This run uses the ASAP7 PDK with modified .lib files. The gates' delay, capacitance and power values were changed, so the results differ from those of the original ASAP7. The other PDK files (.lef, .gds, wire RC) are unchanged.

===== config.mk =====
export PLATFORM = asap7
export DESIGN_NAME = mem_bus_arbiter
export DESIGN_NICKNAME = d
export VERILOG_FILES = /design/src/rtl/mem_bus_arbiter.sv
export SDC_FILE = /design/constraint.sdc
export NUM_CORES = 1
export LEC_CHECK = 0
export BUFFER_PORTS_ARGS = -buffer_cell BUFx4_ASAP7_75t_R
export CORE_ASPECT_RATIO = 0.5
export CORE_MARGIN = 1
export CORE_UTILIZATION = 49
export CORNER = TC
export CTS_BUF_LIST = BUFx8_ASAP7_75t_R
export CTS_CLUSTER_SIZE = 28
export DETAILED_ROUTE_END_ITERATION = 10
export GPL_TIMING_DRIVEN = 0
export PLACE_DENSITY = 0.8
export SKIP_CTS_REPAIR_TIMING = 1
export SYNTH_ARGS = -nofsm -noshare
export SYNTH_HDL_FRONTEND = slang
export SYNTH_SLANG_ARGS = --single-unit
export TC_NLDM_LIB_FILES = /design/modified/asap7sc7p5t_AO_RVT_TT_nldm_211120.lib /design/modified/asap7sc7p5t_INVBUF_RVT_TT_nldm_220122.lib /design/modified/asap7sc7p5t_OA_RVT_TT_nldm_211120.lib /design/modified/asap7sc7p5t_SIMPLE_RVT_TT_nldm_211120.lib /design/modified/asap7sc7p5t_SEQ_RVT_TT_nldm_220123.lib

===== constraint.sdc =====
# times in ps, capacitances in fF
create_clock -name clk -period 820 [get_ports clk]
set_input_delay 82 -clock clk [delete_from_list [all_inputs] [get_ports clk]]
set_output_delay 82 -clock clk [all_outputs]
set_load 5 [all_outputs]

===== src/rtl/mem_bus_arbiter.sv =====
// Two-master (CPU data, instruction fetch) arbiter for the SoC memory/MMIO bus.
// Optional ACCESS timeout is compiled in with `define MEM_BUS_TIMEOUT_EN.
module mem_bus_arbiter #(
  parameter int ADDR_W         = 64,
  parameter int DATA_W         = 64,
  parameter int TIMEOUT_CYCLES = 255
) (
  input  logic                clk,
  input  logic                rst_n,
  input  logic                m0_req,
  input  logic                m0_we,
  input  logic [ADDR_W-1:0]   m0_addr,
  input  logic [DATA_W-1:0]   m0_wdata,
  input  logic [DATA_W/8-1:0] m0_wstrb,
  output logic                m0_gnt,
  output logic                m0_rvalid,
  output logic [DATA_W-1:0]   m0_rdata,
  output logic                m0_err,
  input  logic                m1_req,
  input  logic [ADDR_W-1:0]   m1_addr,
  output logic                m1_gnt,
  output logic                m1_rvalid,
  output logic [DATA_W-1:0]   m1_rdata,
  output logic                m1_err,
  output logic [3:0]          s_sel,
  output logic                s_valid,
  output logic                s_we,
  output logic [ADDR_W-1:0]   s_addr,
  output logic [DATA_W-1:0]   s_wdata,
  output logic [DATA_W/8-1:0] s_wstrb,
  input  logic                s_ready,
  input  logic [DATA_W-1:0]   s_rdata
);

  localparam int STRB_W = DATA_W / 8;

  // Slave windows in select-bit order {VGA, TIMER, ROM, RAM}: base and size-1.
  localparam logic [ADDR_W-1:0] SLV_BASE [0:3] = '{
    ADDR_W'(64'h0000_0000), ADDR_W'(64'h1000_0000),
    ADDR_W'(64'h2000_0000), ADDR_W'(64'h2000_0008)
  };
  localparam logic [ADDR_W-1:0] SLV_MASK [0:3] = '{
    ADDR_W'(64'h00FF_FFFF), ADDR_W'(64'h000F_FFFF),
    ADDR_W'(64'h0000_0007), ADDR_W'(64'h0000_0007)
  };

  typedef enum logic [1:0] {ST_IDLE, ST_ACCESS, ST_RESP} state_t;

  state_t              state_reg;
  logic                last_grant_reg;   // 1 = m1 was granted last
  logic                owner_reg;        // master owning the current transaction
  logic [3:0]          s_sel_reg;
  logic                s_valid_reg;
  logic                s_we_reg;
  logic [ADDR_W-1:0]   s_addr_reg;
  logic [DATA_W-1:0]   s_wdata_reg;
  logic [STRB_W-1:0]   s_wstrb_reg;
  logic                m0_rvalid_reg;
  logic [DATA_W-1:0]   m0_rdata_reg;
  logic                m0_err_reg;
  logic                m1_rvalid_reg;
  logic [DATA_W-1:0]   m1_rdata_reg;
  logic                m1_err_reg;

  logic                pick_valid;
  logic                pick_m1;
  logic [ADDR_W-1:0]   pick_addr;
  logic                pick_we;
  logic [DATA_W-1:0]   pick_wdata;
  logic [STRB_W-1:0]   pick_wstrb;
  logic [3:0]          pick_hit;
  logic                pick_legal;

`ifdef MEM_BUS_TIMEOUT_EN
  localparam int TO_W = ($clog2(TIMEOUT_CYCLES + 1) > 8) ? $clog2(TIMEOUT_CYCLES + 1) : 8;
  logic [TO_W-1:0] to_cnt_reg;
`endif

  // Round-robin choice; gated by rst_n so no grant is shown while in reset.
  always_comb begin
    pick_valid = 1'b0;
    pick_m1    = 1'b0;
    if (rst_n && state_reg == ST_IDLE) begin
      if (m0_req && m1_req) begin
        pick_valid = 1'b1;
        pick_m1    = ~last_grant_reg;
      end else if (m0_req) begin
        pick_valid = 1'b1;
      end else if (m1_req) begin
        pick_valid = 1'b1;
        pick_m1    = 1'b1;
      end
    end
  end

  always_comb begin
    pick_addr  = pick_m1 ? m1_addr : m0_addr;
    pick_we    = pick_m1 ? 1'b0 : m0_we;
    pick_wdata = pick_m1 ? '0 : m0_wdata;
    pick_wstrb = pick_m1 ? '0 : m0_wstrb;
  end

  // Offset compare: addresses below a base wrap to a large offset and miss.
  for (genvar gi = 0; gi < 4; gi++) begin : g_decode
    logic [ADDR_W-1:0] offset;
    assign offset       = pick_addr - SLV_BASE[gi];
    assign pick_hit[gi] = (offset <= SLV_MASK[gi]);
  end

  assign pick_legal = (pick_hit != 4'b0000) && !(pick_we && pick_hit[1]);

  assign m0_gnt = pick_valid & ~pick_m1;
  assign m1_gnt = pick_valid & pick_m1;

  always_ff @(posedge clk or negedge rst_n) begin
    if (!rst_n) begin
      state_reg      <= ST_IDLE;
      last_grant_reg <= 1'b1;
      owner_reg      <= 1'b0;
      s_sel_reg      <= '0;
      s_valid_reg    <= 1'b0;
      s_we_reg       <= 1'b0;
      s_addr_reg     <= '0;
      s_wdata_reg    <= '0;
      s_wstrb_reg    <= '0;
      m0_rvalid_reg  <= 1'b0;
      m0_rdata_reg   <= '0;
      m0_err_reg     <= 1'b0;
      m1_rvalid_reg  <= 1'b0;
      m1_rdata_reg   <= '0;
      m1_err_reg     <= 1'b0;
`ifdef MEM_BUS_TIMEOUT_EN
      to_cnt_reg     <= '0;
`endif
    end else begin
      m0_rvalid_reg <= 1'b0;
      m0_rdata_reg  <= '0;
      m0_err_reg    <= 1'b0;
      m1_rvalid_reg <= 1'b0;
      m1_rdata_reg  <= '0;
      m1_err_reg    <= 1'b0;
      case (state_reg)
        ST_IDLE: begin
          if (pick_valid) begin
            last_grant_reg <= pick_m1;
            owner_reg      <= pick_m1;
            s_we_reg       <= pick_we;
            s_addr_reg     <= pick_addr;
            s_wdata_reg    <= pick_wdata;
            s_wstrb_reg    <= pick_wstrb;
            if (pick_legal) begin
              state_reg   <= ST_ACCESS;
              s_valid_reg <= 1'b1;
              s_sel_reg   <= pick_hit;
`ifdef MEM_BUS_TIMEOUT_EN
              to_cnt_reg  <= '0;
`endif
            end else begin
              // Decode error: answer straight away without touching any slave.
              state_reg <= ST_RESP;
              if (pick_m1) begin
                m1_rvalid_reg <= 1'b1;
                m1_err_reg    <= 1'b1;
              end else begin
                m0_rvalid_reg <= 1'b1;
                m0_err_reg    <= 1'b1;
              end
            end
          end
        end
        ST_ACCESS: begin
          if (s_ready) begin
            state_reg   <= ST_RESP;
            s_valid_reg <= 1'b0;
            s_sel_reg   <= '0;
            if (owner_reg) begin
              m1_rvalid_reg <= 1'b1;
              m1_rdata_reg  <= s_rdata;
            end else begin
              m0_rvalid_reg <= 1'b1;
              m0_rdata_reg  <= s_rdata;
            end
          end
`ifdef MEM_BUS_TIMEOUT_EN
          else if (to_cnt_reg == TO_W'(TIMEOUT_CYCLES - 1)) begin
            state_reg   <= ST_RESP;
            s_valid_reg <= 1'b0;
            s_sel_reg   <= '0;
            if (owner_reg) begin
              m1_rvalid_reg <= 1'b1;
              m1_err_reg    <= 1'b1;
            end else begin
              m0_rvalid_reg <= 1'b1;
              m0_err_reg    <= 1'b1;
            end
          end else begin
            to_cnt_reg <= to_cnt_reg + 1'b1;
          end
`endif
        end
        ST_RESP: begin
          state_reg <= ST_IDLE;
        end
        default: begin
          state_reg <= ST_IDLE;
        end
      endcase
    end
  end

  assign s_sel     = s_sel_reg;
  assign s_valid   = s_valid_reg;
  assign s_we      = s_we_reg;
  assign s_addr    = s_addr_reg;
  assign s_wdata   = s_wdata_reg;
  assign s_wstrb   = s_wstrb_reg;
  assign m0_rvalid = m0_rvalid_reg;
  assign m0_rdata  = m0_rdata_reg;
  assign m0_err    = m0_err_reg;
  assign m1_rvalid = m1_rvalid_reg;
  assign m1_rdata  = m1_rdata_reg;
  assign m1_err    = m1_err_reg;

endmodule


===== asap7_excerpts/config.mk =====
# From asap7/config.mk (excerpt)
# The design's config.mk overrides what is set with ?=.
export DONT_USE_CELLS          = *x1p*_ASAP7* *xp*_ASAP7*
export DONT_USE_CELLS          += SDF* ICG*
export MIN_ROUTING_LAYER       ?= M2
export MIN_CLK_ROUTING_LAYER   ?= M4
export MAX_ROUTING_LAYER       ?= M7

===== asap7_excerpts/tech.lef =====
# From asap7/lef/asap7_tech_1x_201209.lef (excerpt)
LAYER M1
  TYPE ROUTING ;
  DIRECTION VERTICAL ;
  PITCH 0.036 ;
  WIDTH 0.018 ;
END M1
LAYER M2
  TYPE ROUTING ;
  DIRECTION HORIZONTAL ;
  WIDTH 0.018 ;
  PITCH 0.045 0.036 ;
END M2
LAYER M3
  TYPE ROUTING ;
  DIRECTION VERTICAL ;
  PITCH 0.036 ;
  WIDTH 0.018 ;
END M3
LAYER M4
  TYPE ROUTING ;
  DIRECTION HORIZONTAL ;
  PITCH 0.048 ;
  WIDTH 0.024 ;
END M4
LAYER M5
  TYPE ROUTING ;
  DIRECTION VERTICAL ;
  PITCH 0.048 ;
  WIDTH 0.024 ;
END M5
LAYER M6
  TYPE ROUTING ;
  DIRECTION HORIZONTAL ;
  PITCH 0.064 ;
  WIDTH 0.032 ;
END M6
LAYER M7
  TYPE ROUTING ;
  DIRECTION VERTICAL ;
  PITCH 0.064 ;
  WIDTH 0.032 ;
  TYPE ROUTING ;
  DIRECTION VERTICAL ;
END M7
# From asap7/lef/asap7sc7p5t_28_R_1x_220121a.lef (excerpt)
SITE asap7sc7p5t
  CLASS CORE ;
  SIZE 0.054 BY 0.270 ;
END asap7sc7p5t

===== asap7_excerpts/setRC.tcl =====
# From asap7/setRC.tcl (excerpt)
# Resistance in kohm and capacitance in fF, per um of wire. Final timing uses extracted values instead.
set_layer_rc -layer M2 -resistance 4.62311E-02 -capacitance 1.84542E-01
set_layer_rc -layer M3 -resistance 3.63251E-02 -capacitance 1.53955E-01
set_layer_rc -layer M4 -resistance 2.03083E-02 -capacitance 1.89434E-01
set_layer_rc -layer M5 -resistance 1.93005E-02 -capacitance 1.71593E-01
set_layer_rc -layer M6 -resistance 1.18619E-02 -capacitance 1.76146E-01
set_layer_rc -layer M7 -resistance 1.25311E-02 -capacitance 1.47030E-01
set_wire_rc -signal -resistance 3.23151E-02 -capacitance 1.73323E-01
set_wire_rc -clock -resistance 5.13971E-02 -capacitance 1.44549E-01

===== asap7_excerpts/modified/cells.lib =====
/* modified .lib: these are not the original PDK's values */
/* An excerpt, not the whole library; the values are the modified ones that the flow read. Cells:
   for some kinds of gate, the type with the most total area after synthesis (run 1). Some cells of
   the worst setup path after synthesis (run 1) are included. Some of that path's arcs have their
   delay table, with only the index points near the path's slews and loads. Where several tables fit
   an arc's edges, the slowest sets its delay; tables that set no delay on this path are left out.
   The other tables are samples, cut to their first index points. All files have the units and
   conditions of the first. Other cells, attributes and tables are omitted. */
/* /design/modified/asap7sc7p5t_AO_RVT_TT_nldm_211120.lib (modified) */
library (asap7sc7p5t_AO_RVT_TT_nldm_211120) {
  delay_model : table_lookup;
  capacitive_load_unit (1,ff);
  leakage_power_unit : "1pW";
  time_unit : "1ps";
  voltage_unit : "1V";
  nom_voltage : 0.7;
  lu_table_template (delay_template_7x7_x1) {
    variable_1 : input_net_transition;
    variable_2 : total_output_net_capacitance;
  }
  cell (AO222x2_ASAP7_75t_R) {
    area : 0.17496;
    pin (Y) {
      direction : output;
      function : "(A1 * A2) + (B1 * B2) + (C1 * C2)";
      max_capacitance : 92.16;
      timing () {
        related_pin : "C1";
        timing_sense : positive_unate;
        timing_type : combinational;
        when : "(A1 * !A2 * B1 * !B2 * C2)";
        cell_fall (delay_template_7x7_x1) {
          index_1 ("10, 20, 40, 80");
          index_2 ("2.88, 5.76");
          values ( \
            "57.5274, 66.3428", \
            "60.716, 69.5142", \
            "68.1491, 77.0586", \
            "82.2957, 91.1164" \
          );
        }
      }
    }
    pin (A1) {
      direction : input;
      capacitance : 0.66303;
    }
    pin (A2) {
      direction : input;
      capacitance : 0.622746;
    }
    pin (B1) {
      direction : input;
      capacitance : 0.658722;
    }
    pin (B2) {
      direction : input;
      capacitance : 0.603846;
    }
    pin (C1) {
      direction : input;
      capacitance : 0.712864;
    }
    pin (C2) {
      direction : input;
      capacitance : 0.660402;
    }
  }
  cell (AO22x1_ASAP7_75t_R) {
    area : 0.13122;
    leakage_power () {
      value : 85.5465;
    }
    pin (Y) {
      direction : output;
      function : "(A1 * A2) + (B1 * B2)";
      max_capacitance : 46.08;
    }
    pin (A1) {
      direction : input;
      capacitance : 0.451676;
    }
    pin (A2) {
      direction : input;
      capacitance : 0.494377;
    }
    pin (B1) {
      direction : input;
      capacitance : 0.480288;
    }
    pin (B2) {
      direction : input;
      capacitance : 0.512365;
    }
  }
}
/* /design/modified/asap7sc7p5t_INVBUF_RVT_TT_nldm_220122.lib (modified) */
library (asap7sc7p5t_INVBUF_RVT_TT_nldm_211120) {
  lu_table_template (delay_template_7x7_x1) {
    variable_1 : input_net_transition;
    variable_2 : total_output_net_capacitance;
  }
  power_lut_template (power_template_7x7_x1) {
    variable_1 : input_transition_time;
    variable_2 : total_output_net_capacitance;
  }
  cell (BUFx12f_ASAP7_75t_R) {
    area : 0.26244;
    pin (Y) {
      direction : output;
      function : "A";
      max_capacitance : 368.64;
      timing () {
        related_pin : "A";
        timing_sense : positive_unate;
        timing_type : combinational;
        cell_fall (delay_template_7x7_x1) {
          index_1 ("20, 40, 80");
          index_2 ("5.76, 11.52");
          values ( \
            "29.1904, 32.3739", \
            "37.2449, 40.5336", \
            "48.2734, 51.8307" \
          );
        }
      }
    }
    pin (A) {
      direction : input;
      capacitance : 2.53031;
    }
  }
  cell (BUFx2_ASAP7_75t_R) {
    area : 0.0729;
    leakage_power () {
      value : 87.3126;
    }
    pin (Y) {
      direction : output;
      function : "A";
      max_capacitance : 92.16;
    }
    pin (A) {
      direction : input;
      capacitance : 0.577021;
    }
  }
  cell (INVx1_ASAP7_75t_R) {
    area : 0.04374;
    leakage_power () {
      value : 42.9734;
    }
    pin (Y) {
      direction : output;
      function : "!A";
      max_capacitance : 46.08;
      internal_power () {
        related_pin : "A";
        rise_power (power_template_7x7_x1) {
          index_1 ("5, 10, 20");
          index_2 ("0.72, 1.44");
          values ( \
            "0.0887505, 0.0910726", \
            "0.084853, 0.0870437", \
            "0.0834864, 0.0848713" \
          );
        }
      }
    }
    pin (A) {
      direction : input;
      capacitance : 0.675722;
    }
  }
  cell (INVx3_ASAP7_75t_R) {
    area : 0.0729;
    pin (Y) {
      direction : output;
      function : "!A";
      max_capacitance : 92.16;
      timing () {
        related_pin : "A";
        timing_sense : negative_unate;
        timing_type : combinational;
        cell_fall (delay_template_7x7_x1) {
          index_1 ("40, 80");
          index_2 ("2.88, 5.76, 11.52, 23.04");
          values ( \
            "14.2317, 19.5903, 27.5952, 40.1721", \
            "18.7423, 26.1963, 37.2646, 53.5441" \
          );
        }
      }
    }
    pin (A) {
      direction : input;
      capacitance : 1.92588;
    }
  }
}
/* /design/modified/asap7sc7p5t_OA_RVT_TT_nldm_211120.lib (modified) */
library (asap7sc7p5t_OA_RVT_TT_nldm_211120) {
  lu_table_template (delay_template_7x7_x1) {
    variable_1 : input_net_transition;
    variable_2 : total_output_net_capacitance;
  }
  cell (OA211x2_ASAP7_75t_R) {
    area : 0.11664;
    pin (Y) {
      direction : output;
      function : "(A1 * B * C) + (A2 * B * C)";
      max_capacitance : 92.16;
      timing () {
        related_pin : "A2";
        timing_sense : positive_unate;
        timing_type : combinational;
        cell_rise (delay_template_7x7_x1) {
          index_1 ("10, 20, 40");
          index_2 ("1.44, 2.88, 5.76");
          values ( \
            "35.2961, 40.7166, 49.7522", \
            "39.2877, 44.7489, 53.7748", \
            "46.6467, 52.0348, 61.0833" \
          );
        }
      }
    }
    pin (A1) {
      direction : input;
      capacitance : 0.649162;
    }
    pin (A2) {
      direction : input;
      capacitance : 0.687488;
    }
    pin (B) {
      direction : input;
      capacitance : 0.52377;
    }
    pin (C) {
      direction : input;
      capacitance : 0.537924;
    }
  }
  cell (OA21x2_ASAP7_75t_R) {
    area : 0.10206;
    leakage_power () {
      value : 108.471;
    }
    pin (Y) {
      direction : output;
      function : "(A1 * B) + (A2 * B)";
      max_capacitance : 92.16;
    }
    pin (A1) {
      direction : input;
      capacitance : 0.73773;
    }
    pin (A2) {
      direction : input;
      capacitance : 0.777905;
    }
    pin (B) {
      direction : input;
      capacitance : 0.76163;
    }
  }
}
/* /design/modified/asap7sc7p5t_SIMPLE_RVT_TT_nldm_211120.lib (modified) */
library (asap7sc7p5t_SIMPLE_RVT_TT_nldm_211120) {
  lu_table_template (delay_template_7x7_x1) {
    variable_1 : input_net_transition;
    variable_2 : total_output_net_capacitance;
  }
  power_lut_template (power_template_7x7_x1) {
    variable_1 : input_transition_time;
    variable_2 : total_output_net_capacitance;
  }
  cell (AND2x2_ASAP7_75t_R) {
    area : 0.08748;
    leakage_power () {
      value : 65.9058;
    }
    pin (Y) {
      direction : output;
      function : "(A * B)";
      max_capacitance : 92.16;
      internal_power () {
        related_pin : "B";
        rise_power (power_template_7x7_x1) {
          index_1 ("5, 10");
          index_2 ("1.44, 2.88");
          values ( \
            "0.145331, 0.15191", \
            "0.142523, 0.149031" \
          );
        }
      }
    }
    pin (A) {
      direction : input;
      capacitance : 0.657323;
    }
    pin (B) {
      direction : input;
      capacitance : 0.715798;
    }
  }
  cell (AND5x1_ASAP7_75t_R) {
    area : 0.11664;
    pin (Y) {
      direction : output;
      function : "(A * B * C * D * E)";
      max_capacitance : 368.64;
      timing () {
        related_pin : "D";
        timing_sense : positive_unate;
        timing_type : combinational;
        cell_rise (delay_template_7x7_x1) {
          index_1 ("10, 20, 40");
          index_2 ("5.76, 11.52, 23.04");
          values ( \
            "89.4114, 123.766, 190.429", \
            "92.0423, 126.412, 193.07", \
            "96.5352, 130.901, 197.576" \
          );
        }
      }
    }
    pin (A) {
      direction : input;
      capacitance : 0.701017;
    }
    pin (B) {
      direction : input;
      capacitance : 0.63602;
    }
    pin (C) {
      direction : input;
      capacitance : 0.634758;
    }
    pin (D) {
      direction : input;
      capacitance : 0.636715;
    }
    pin (E) {
      direction : input;
      capacitance : 0.686833;
    }
  }
  cell (NAND2x1_ASAP7_75t_R) {
    area : 0.08748;
    leakage_power () {
      value : 41.056;
    }
    pin (Y) {
      direction : output;
      function : "(!A) + (!B)";
      max_capacitance : 46.08;
    }
    pin (A) {
      direction : input;
      capacitance : 0.970379;
    }
    pin (B) {
      direction : input;
      capacitance : 0.970524;
    }
  }
  cell (NAND3x1_ASAP7_75t_R) {
    area : 0.16038;
    pin (Y) {
      direction : output;
      function : "(!A) + (!B) + (!C)";
      max_capacitance : 46.08;
      timing () {
        related_pin : "B";
        timing_sense : negative_unate;
        timing_type : combinational;
        cell_rise (delay_template_7x7_x1) {
          index_1 ("40, 80, 160");
          index_2 ("1.44, 2.88");
          values ( \
            "28.2977, 34.9372", \
            "38.6841, 47.7241", \
            "53.7266, 65.8277" \
          );
        }
      }
    }
    pin (A) {
      direction : input;
      capacitance : 1.26771;
    }
    pin (B) {
      direction : input;
      capacitance : 1.23512;
    }
    pin (C) {
      direction : input;
      capacitance : 1.18384;
    }
  }
  cell (NOR2x1_ASAP7_75t_R) {
    area : 0.08748;
    leakage_power () {
      value : 59.9058;
    }
    pin (Y) {
      direction : output;
      function : "(!A * !B)";
      max_capacitance : 46.08;
      timing () {
        related_pin : "A";
        timing_sense : negative_unate;
        timing_type : combinational;
        cell_rise (delay_template_7x7_x1) {
          index_1 ("5, 10");
          index_2 ("0.72, 1.44, 2.88");
          values ( \
            "13.3894, 17.437, 25.4109", \
            "15.5586, 19.6382, 27.6535" \
          );
        }
      }
    }
    pin (A) {
      direction : input;
      capacitance : 1.0314;
    }
    pin (B) {
      direction : input;
      capacitance : 1.0477;
    }
  }
  cell (OR3x1_ASAP7_75t_R) {
    area : 0.08748;
    leakage_power () {
      value : 86.9321;
    }
    pin (Y) {
      direction : output;
      function : "(A) + (B) + (C)";
      max_capacitance : 46.08;
      timing () {
        related_pin : "C";
        timing_sense : positive_unate;
        timing_type : combinational;
        cell_fall (delay_template_7x7_x1) {
          index_1 ("10, 20");
          index_2 ("1.44, 2.88, 5.76");
          values ( \
            "46.0658, 54.4556, 68.9257", \
            "49.0036, 57.3587, 71.876" \
          );
        }
      }
    }
    pin (A) {
      direction : input;
      capacitance : 0.692066;
    }
    pin (B) {
      direction : input;
      capacitance : 0.647083;
    }
    pin (C) {
      direction : input;
      capacitance : 0.647417;
    }
  }
  cell (TIEHIx1_ASAP7_75t_R) {
    area : 0.04374;
    leakage_power () {
      value : 0.517331;
    }
    pin (H) {
      direction : output;
      function : "1";
    }
  }
  cell (XNOR2x2_ASAP7_75t_R) {
    area : 0.16038;
    leakage_power () {
      value : 96.9802;
    }
    pin (Y) {
      direction : output;
      function : "(A * B) + (!A * !B)";
      max_capacitance : 92.16;
    }
    pin (A) {
      direction : input;
      capacitance : 0.962928;
    }
    pin (B) {
      direction : input;
      capacitance : 0.930945;
    }
  }
  cell (XOR2x2_ASAP7_75t_R) {
    area : 0.16038;
    pin (Y) {
      direction : output;
      function : "(A * !B) + (!A * B)";
      max_capacitance : 92.16;
      timing () {
        related_pin : "B";
        timing_sense : negative_unate;
        timing_type : combinational;
        when : "A";
        cell_rise (delay_template_7x7_x1) {
          index_1 ("10, 20, 40, 80");
          index_2 ("1.44, 2.88");
          values ( \
            "49.6986, 55.195", \
            "54.7221, 60.2178", \
            "63.2428, 68.8338", \
            "75.4023, 80.8949" \
          );
        }
      }
    }
    pin (A) {
      direction : input;
      capacitance : 0.911629;
    }
    pin (B) {
      direction : input;
      capacitance : 0.962311;
    }
  }
}
/* /design/modified/asap7sc7p5t_SEQ_RVT_TT_nldm_220123.lib (modified) */
library (asap7sc7p5t_SEQ_RVT_TT_nldm_220123) {
  lu_table_template (delay_template_7x7) {
    variable_1 : input_net_transition;
    variable_2 : total_output_net_capacitance;
  }
  power_lut_template (passive_power_template_7x1) {
    variable_1 : input_transition_time;
  }
  cell (DFFASRHQNx1_ASAP7_75t_R) {
    area : 0.37908;
    leakage_power () {
      value : 181.79;
    }
    pin (QN) {
      direction : output;
      function : "IQN";
      max_capacitance : 46.08;
      timing () {
        related_pin : "CLK";
        timing_sense : non_unate;
        timing_type : rising_edge;
        cell_fall (delay_template_7x7) {
          index_1 ("5, 10");
          index_2 ("1.44, 2.88, 5.76");
          values ( \
            "70.9223, 82.0036, 98.3873", \
            "73.0266, 84.1134, 100.497" \
          );
        }
      }
    }
    pin (CLK) {
      direction : input;
      capacitance : 0.620285;
      internal_power () {
        when : "(!D * !RESETN * !SETN * !QN)";
        rise_power (passive_power_template_7x1) {
          index_1 ("5, 10");
          values ( \
            "0.234972, 0.232415" \
          );
        }
      }
    }
    pin (D) {
      direction : input;
      capacitance : 0.75265;
    }
    pin (RESETN) {
      direction : input;
      capacitance : 0.991319;
    }
    pin (SETN) {
      direction : input;
      capacitance : 1.44646;
    }
    ff (IQN,IQNN) {
      clear : "!SETN";
      clocked_on : "CLK";
      next_state : "!D";
      preset : "!RESETN";
    }
  }
}

(results with the modified .lib)
# Cells and area after synthesis (run 1), for the excerpt's cell types
[synth_cell_usage] lib_cell="DFFASRHQNx1" count=278 total_area_um2=105.384
[synth_cell_usage] lib_cell="AND2x2" count=247 total_area_um2=21.608
[synth_cell_usage] lib_cell="INVx1" count=299 total_area_um2=13.078
[synth_cell_usage] lib_cell="AO22x1" count=87 total_area_um2=11.416
[synth_cell_usage] lib_cell="OA21x2" count=93 total_area_um2=9.492
[synth_cell_usage] lib_cell="OR3x1" count=103 total_area_um2=9.010
[synth_cell_usage] lib_cell="NAND2x1" count=83 total_area_um2=7.261
[synth_cell_usage] lib_cell="BUFx2" count=74 total_area_um2=5.395
[synth_cell_usage] lib_cell="AND5x1" count=14 total_area_um2=1.633
[synth_cell_usage] lib_cell="AO222x2" count=8 total_area_um2=1.400
[synth_cell_usage] lib_cell="NOR2x1" count=16 total_area_um2=1.400
[synth_cell_usage] lib_cell="XNOR2x2" count=8 total_area_um2=1.283
[synth_cell_usage] lib_cell="OA211x2" count=9 total_area_um2=1.050
[synth_cell_usage] lib_cell="XOR2x2" count=6 total_area_um2=0.962
[synth_cell_usage] lib_cell="NAND3x1" count=4 total_area_um2=0.642
[synth_cell_usage] lib_cell="BUFx12f" count=1 total_area_um2=0.262
[synth_cell_usage] lib_cell="INVx3" count=1 total_area_um2=0.073
[synth_cell_usage] lib_cell="TIEHIx1" count=1 total_area_um2=0.044
[synth_cell_usage] lib_cell="other types (28)" count=325 total_area_um2=37.179
[synth_cell_usage] lib_cell="total" count=1657 total_area_um2=228.571

# Worst setup path after synthesis (run 1), arc by arc
# OpenSTA, ideal clock, no wires.
[synth_path_start] path_kind="flip-flop to flip-flop" launch_clock_arrival_ps=0.0
[synth_path_arcs] lib_cell="DFFASRHQNx1" arc="CLK->QN" edges="rise->fall" in_slew_ps=0.0 fanout=6 load_cap_fF=5.09 cell_delay_ps=92.4 t_out_ps=92.4
[synth_path_arcs] lib_cell="NAND3x1" arc="B->Y" edges="fall->rise" in_slew_ps=63.6 fanout=2 load_cap_fF=1.66 cell_delay_ps=35.7 t_out_ps=128.1
[synth_path_arcs] lib_cell="AO211x2" arc="B->Y" edges="rise->rise" in_slew_ps=36.7 fanout=9 load_cap_fF=6.77 cell_delay_ps=57.6 t_out_ps=185.7
[synth_path_arcs] lib_cell="INVx3" arc="A->Y" edges="rise->fall" in_slew_ps=45.3 fanout=10 load_cap_fF=9.25 cell_delay_ps=25.6 t_out_ps=211.3
[synth_path_arcs] lib_cell="BUFx12f" arc="A->Y" edges="fall->fall" in_slew_ps=29.7 fanout=10 load_cap_fF=7.24 cell_delay_ps=33.9 t_out_ps=245.2
[synth_path_arcs] lib_cell="OR3x1" arc="C->Y" edges="fall->fall" in_slew_ps=13.6 fanout=3 load_cap_fF=2.63 cell_delay_ps=54.0 t_out_ps=299.3
[synth_path_arcs] lib_cell="AO222x2" arc="C1->Y" edges="fall->fall" in_slew_ps=34.5 fanout=9 load_cap_fF=5.73 cell_delay_ps=74.9 t_out_ps=374.2
[synth_path_arcs] lib_cell="OR4x1" arc="B->Y" edges="fall->fall" in_slew_ps=38.7 fanout=2 load_cap_fF=1.48 cell_delay_ps=65.1 t_out_ps=439.2
[synth_path_arcs] lib_cell="OA31x2" arc="B1->Y" edges="fall->fall" in_slew_ps=27.8 fanout=2 load_cap_fF=2.22 cell_delay_ps=48.5 t_out_ps=487.8
[synth_path_arcs] lib_cell="XOR2x2" arc="B->Y" edges="fall->rise" in_slew_ps=21.2 fanout=1 load_cap_fF=0.69 cell_delay_ps=52.4 t_out_ps=540.1
[synth_path_arcs] lib_cell="AND5x1" arc="E->Y" edges="rise->rise" in_slew_ps=15.3 fanout=2 load_cap_fF=1.39 cell_delay_ps=65.1 t_out_ps=605.2
[synth_path_arcs] lib_cell="AND5x1" arc="D->Y" edges="rise->rise" in_slew_ps=32.6 fanout=1 load_cap_fF=1.34 cell_delay_ps=68.5 t_out_ps=673.7
[synth_path_arcs] lib_cell="AND3x4" arc="C->Y" edges="rise->rise" in_slew_ps=32.3 fanout=5 load_cap_fF=5.12 cell_delay_ps=53.4 t_out_ps=727.1
[synth_path_arcs] lib_cell="OA211x2" arc="A2->Y" edges="rise->rise" in_slew_ps=29.2 fanout=4 load_cap_fF=2.69 cell_delay_ps=47.4 t_out_ps=774.5
[synth_path_arcs] lib_cell="AO22x2" arc="A2->Y" edges="rise->rise" in_slew_ps=26.7 fanout=1 load_cap_fF=0.75 cell_delay_ps=34.6 t_out_ps=809.1
[synth_path_end] arrival_time_ps=809.1 required_ps=792.4 slack_ps=-16.7

(results with the modified .lib)
==> results of run 1 <==
cell families after synthesis:
kind of cell / Yosys count / share of synthesized area, %
simple gates: 633 / 26.0
flops: 278 / 46.1
other cells: 1 / 0.0191
compound gates: 341 / 18.0
xor+xnor: 15 / 1.06
buf+inv: 389 / 8.85
how the worst max path moves through the flow:
stage | start | to | slack [ps] | cells past startpoint
finish | state_reg[0] | state_reg[1] | -61 | 15
global route | state_reg[1] | s_sel[3] | -64 | 15
CTS | rst_n | s_sel[0] | -169 | 18
detailed placement | rst_n | s_sel[3] | -305 | 18
global placement | rst_n | s_sel[3] | -691 | 17
floorplan | state_reg[0] | s_sel[0] | -7 | 14
routing by layer:
metal	wire (um)	part of all wire, %	vias up	global-route usage [%]
M3	4020	48	2496	32.4
M7	0	0	-	0
M6	5	0.060	2	0
M5	693	8.4	8	8.84
M1	-	-	7407	-
M2	2240	27	11100	31.9
M4	1320	16	723	7.26
synthesized netlist by cell type, types with 26 or more instances:
| master | count |
|---|---|
| AO22x1 | 87 |
| AO21x1 | 58 |
| NAND2x1 | 83 |
| OR4x1 | 67 |
| BUFx2 | 74 |
| INVx1 | 299 |
| OR5x1 | 45 |
| DFFASRHQNx1 | 278 |
| OA21x2 | 93 |
| OR2x2 | 26 |
| OR3x1 | 103 |
| AND2x2 | 247 |
area by class of cell:
| class | count | share of cell area [%] |
|---|---|---|
| clock inverter | 20 | 0.388 |
| inverter | 300 | 4.02 |
| tie | 278 | 3.72 |
| buffer | 88 | 2.50 |
| tap | 141 | 1.26 |
| clock buffer | 35 | 1.87 |
| timing repair buffer | 737 | 22.2 |
| multi-input combinational | 990 | 31.8 |
| timing repair inverter | 1 | 0.0223 |
| sequential | 278 | 32.2 |
critical path: stages (launching register included):
cell         delay [ps]
DFFASRHQNx1          97
NAND3x2              36
AO211x2              66
BUFx3                61
BUFx3                55
BUFx3                59
BUFx4f               55
AOI21x1              21
OR4x1                64
AO222x2              62
OR5x1                66
OR4x1                66
NAND3x1              32
BUFx3                36
OAI21x1              25
AO32x1               55
power groups by stage:
stage | clock network [mW] | logic (mW) | registers, mW
CTS | 0.303 | 0.332 | 0.292
floorplan | 0 | 0.200 | 0.297
global route | 0.318 | 0.365 | 0.294
global placement | 0 | 0.327 | 0.300
finish | 0.305 | 0.357 | 0.292
detailed placement | 0 | 0.330 | 0.299
==> flow_summary.toml, run 1 <==
[run_status]
status = "finished with violations"
violations = "setup timing"

[min_path]
whs_path_depth = 2
hp-class = "input port to flop"
hold_end = "m1_rdata[7]"
hold_start = "s_rdata[7]"

[timing]
hold_violations = 0
period_share_pct = 107
rsz0062_at_grt = "yes"
setup_viol_count_final = 11
slew_violations = 0
tightest_slew_ps = 206
relSlewSlack_pct = 35.5
hold_ws_ps = 7.12
fin_ws_ps = -61.2
clock.fmax_mhz = 1130
fin_skew_ps = 9.67
final.min_clock_period_ps = 881
fin_tns_setup_ps = -557

[drt]
vias_per_cell = 7.59
vias = 21800
drc = 0
drt_iter0_drc = 479
wl_per_cell_um = 2.89
routed_wirelength_um = 8280
firstDrtPassIters = 4
antenna_left = 0

[critical_path]
end_kind = "flop"
cp_max_fo = 10
critical_path_class = "flop to flop"
worstReg2RegStart = "state_reg[0]"
reg2reg_slack_ps = -61
rr_worst_depth = 15
worstPathRequired_ps = 931
worstReg2RegEnd = "state_reg[1]"
start_kind = "flop"
worstPathArrival_ps = 993

[clock_network]
clkSinkCount = 278
htree_levels = 2
cts.path.max_buffers = 3
clk_pin_slew_ps = 26
cts_tree = "done"
clock_latency_ps = 123
cts_buffers = 35
root_buffer = "BUFx8"

[die]
start_util_pct = 49.5
placementRows = 56
fp.dieArea_um2 = 562
io_pins = 546
fp.dieH_um = 17.3
core_region_area_um2 = 461
die_x_um = 32.5

[pwr]
power_density_mw_per_mm2 = 2920
ir_drop_mv = 1.54
p_int_mw = 0.529
swShare_pct = 44.5
power.total_mw = 0.954
p_sw_mw = 0.425
clkPwrFrac_pct = 32.0
p_comb_share_pct = 37.4
cellLeakagePower_nw = 179
sequentialPowerShare_pct = 30.6

[layout]
post-route-util_pct = 70.9
nFillCells = 2304
nets = 2979
layout.cells.non_filler = 2868
final_cell_mix = "538 x BUFx4, 310 x INVx1, 278 x DFFASRHQNx1, 278 x TIEHIx1, 245 x AND2x2"
drive_gt1_share_pct = 48.1
regArea_um2 = 105
num_antenna_cells = 0
layout_commonest_cell = "BUFx4"
multiInputGateArea_um2 = 104
areaGrowthSynthToFinish_pct = 43.1
design_area_um2 = 327

[placed_design]
placed_cell_area_um2 = 301
dp_slack_ps = -305
gp_congestion = 0.734
dp_hpwl_um = 6250
dp_cells = 2617
port_buffers = 539

[synthesis]
yosysTopAreaCell = "DFFASRHQNx1"
synth_top_area_share_pct = 46.1
ys_types = 46
synth_async_sr_flop_share_pct = 100
synth_cells = 1657
synth.area.top_cells = "DFFASRHQNx1 46%, AND2x2 9.5%, INVx1 5.7%"
yosysSeqAreaShare_pct = 46.1
synth.avg_cell_area_um2 = 0.138
synth_area_um2 = 229
yosys_warnings = 1
ys_ff_latch = 278
synth_ff_type = "DFFASRHQNx1"

[flow_run]
cap_violations = 0

[global_route]
grt_usage_pct = 16.2
first_global_vias = 18500
grt-ovfl-total = 0
grt_max_degree = 80
grt_pass1_wl_um = 11200
Power figures use the tool's default switching activity.
==> run 2: changes to the inputs <==
- CORE_ASPECT_RATIO: 0.5 -> 1.75
(results with the modified .lib)
==> flow_summary.toml, run 2 (synthesized netlist as in run 1, its figures left out) <==
[flow_run]
cap_violations = 0

[min_path]
hold_end = "m1_rdata[8]"
hold_start = "s_rdata[8]"
hp-class = "input port to flop"
whs_path_depth = 2

[critical_path]
critical_path_class = "flop to flop"
start_kind = "flop"
path_common_cell = "AND5x1"
rr_worst_depth = 14
worstPathRequired_ps = 912
max_stage_delay_ps = 95
worstPathArrival_ps = 984
critPathSlowestCell = "DFFASRHQNx1"
path_delay_family = "simple AND/OR/NAND/NOR gates"
cp_max_fo = 10
cp_num_buf_inv = 3
end_kind = "flop"
worstReg2RegStart = "state_reg[1]"
crit_chain = "NAND3x1, AO211x2, BUFx6f, BUFx3, BUFx4f, AO21x2, AND5x1, OA21x2, AND5x1, AND5x1, AND5x1, AND3x4, OA211x2, AO22x2"
reg2reg_slack_ps = -72
worstReg2RegEnd = "s_sel[1]"

[run_status]
status = "finished with violations"
violations = "setup timing"

[drt]
firstDrtPassIters = 4
vias_per_cell = 7.30
drt_iter0_drc = 554
vias = 21200
routed_wirelength_um = 8360
wl_per_cell_um = 2.89
drc = 0
antenna_left = 0

[die]
io_pins = 546
fp.dieH_um = 30.6
start_util_pct = 49.6
placementRows = 105
core_region_area_um2 = 461
die_x_um = 18.3
fp.dieArea_um2 = 560

[global_route]
first_global_vias = 18900
grt_pass1_wl_um = 11500
grt_usage_pct = 16.7
grt_max_degree = 85
grt-ovfl-total = 0

[layout]
num_antenna_cells = 0
drive_gt1_share_pct = 47.3
nFillCells = 2291
layout_commonest_cell = "BUFx4"
layout.cells.non_filler = 2898
areaGrowthSynthToFinish_pct = 42.0
final_cell_mix = "538 x BUFx4, 314 x INVx1, 278 x DFFASRHQNx1, 278 x TIEHIx1, 245 x AND2x2"
nets = 2932

[pwr]
p_sw_mw = 0.416
p_int_mw = 0.529
p_comb_share_pct = 37.0
swShare_pct = 44.0
ir_drop_mv = 1.80
sequentialPowerShare_pct = 30.9
cellLeakagePower_nw = 175
power.total_mw = 0.946
power_density_mw_per_mm2 = 2910
clkPwrFrac_pct = 32.0

[timing]
period_share_pct = 109
final.min_clock_period_ps = 892
rsz0062_at_grt = "yes"
fin_skew_ps = 9.83
clock.fmax_mhz = 1120
hold_violations = 0
setup_viol_count_final = 11
fin_tns_setup_ps = -641
fin_ws_ps = -72.2
slew_violations = 0
relSlewSlack_pct = 37.0
tightest_slew_ps = 202

[placed_design]
dp_slack_ps = -198
dp_hpwl_um = 6710
port_buffers = 539
gp_congestion = 0.689
dp_cells = 2686

[clock_network]
htree_levels = 2
clkSinkCount = 278
clock_latency_ps = 119
root_buffer = "BUFx8"
cts_tree = "done"
cts.path.max_buffers = 3
clk_pin_slew_ps = 25
cts_buffers = 35
## run 2: how the worst max path moves through the flow
stage                 start        to  slack [ps]  depth (start not counted)
2_1_floorplan  state_reg[0]  s_sel[0]          -7                         14
3_3_place_gp          rst_n  s_sel[3]        -641                         17
3_5_place_dp          rst_n  s_sel[3]        -198                         17
4_1_cts        state_reg[0]  s_sel[1]        -144                         16
5_1_grt        state_reg[1]  s_sel[1]         -76                         15
6_report       state_reg[1]  s_sel[1]         -72                         14
## run 2: final cells by class
type                       instances  area [um^2]  share of cell area [%]
sequential                       278          105                    32.5
multi-input combinational        991          104                    32.0
timing repair buffer             689         68.0                    21.0
inverter                         300         13.2                    4.06
tie                              278         12.2                    3.75
buffer                            88         8.09                    2.49
clock buffer                      36         6.30                    1.94
tap                              210         6.12                    1.89
clock inverter                    27         1.46                   0.449
timing repair inverter             1       0.0583                  0.0180
## run 2: stage by stage
stage / utilization (%) / hold WS [ps] / cell area, um^2
2_1_floorplan: - / 49.5 / 241
3_3_place_gp: 65.5 / 85.4 / 302
3_5_place_dp: 65.8 / 86.1 / 303
4_1_cts: 67.5 / -33.0 / 311
5_1_grt: 70.4 / 0.0212 / 324
6_report: 70.4 / 7.28 / 324
## run 2: worst register-to-register path: stages, from the launching register on
cell and delay [ps]:
DFFASRHQNx1 95, NAND3x1 42, AO211x2 68, BUFx6f 50, BUFx3 54, BUFx4f 58, AO21x2 49, AND5x1 66
OA21x2 35, AND5x1 65, AND5x1 73, AND5x1 70, AND3x4 55, OA211x2 51, AO22x2 34
## run 2: per-layer routing
layer	track usage [%]	vias up	part of all wire [%]	routed length (um)
M1	-	7327	-	-
M2	29.6	11100	26	2140
M3	35.3	2142	49	4140
M4	7.80	550	15	1290
M5	8.85	16	8.7	727
M6	0.100	16	0.036	3
M7	0.887	-	0.73	61
## run 2: power groups by stage
stage / Sequential [mW] / Combinational, mW / Clock (mW)
final: 0.293 / 0.350 / 0.303
after floorplan: 0.297 / 0.200 / 0
after detailed placement: 0.300 / 0.331 / 0
after CTS: 0.292 / 0.332 / 0.304
after global routing: 0.294 / 0.360 / 0.318
after global placement: 0.300 / 0.327 / 0
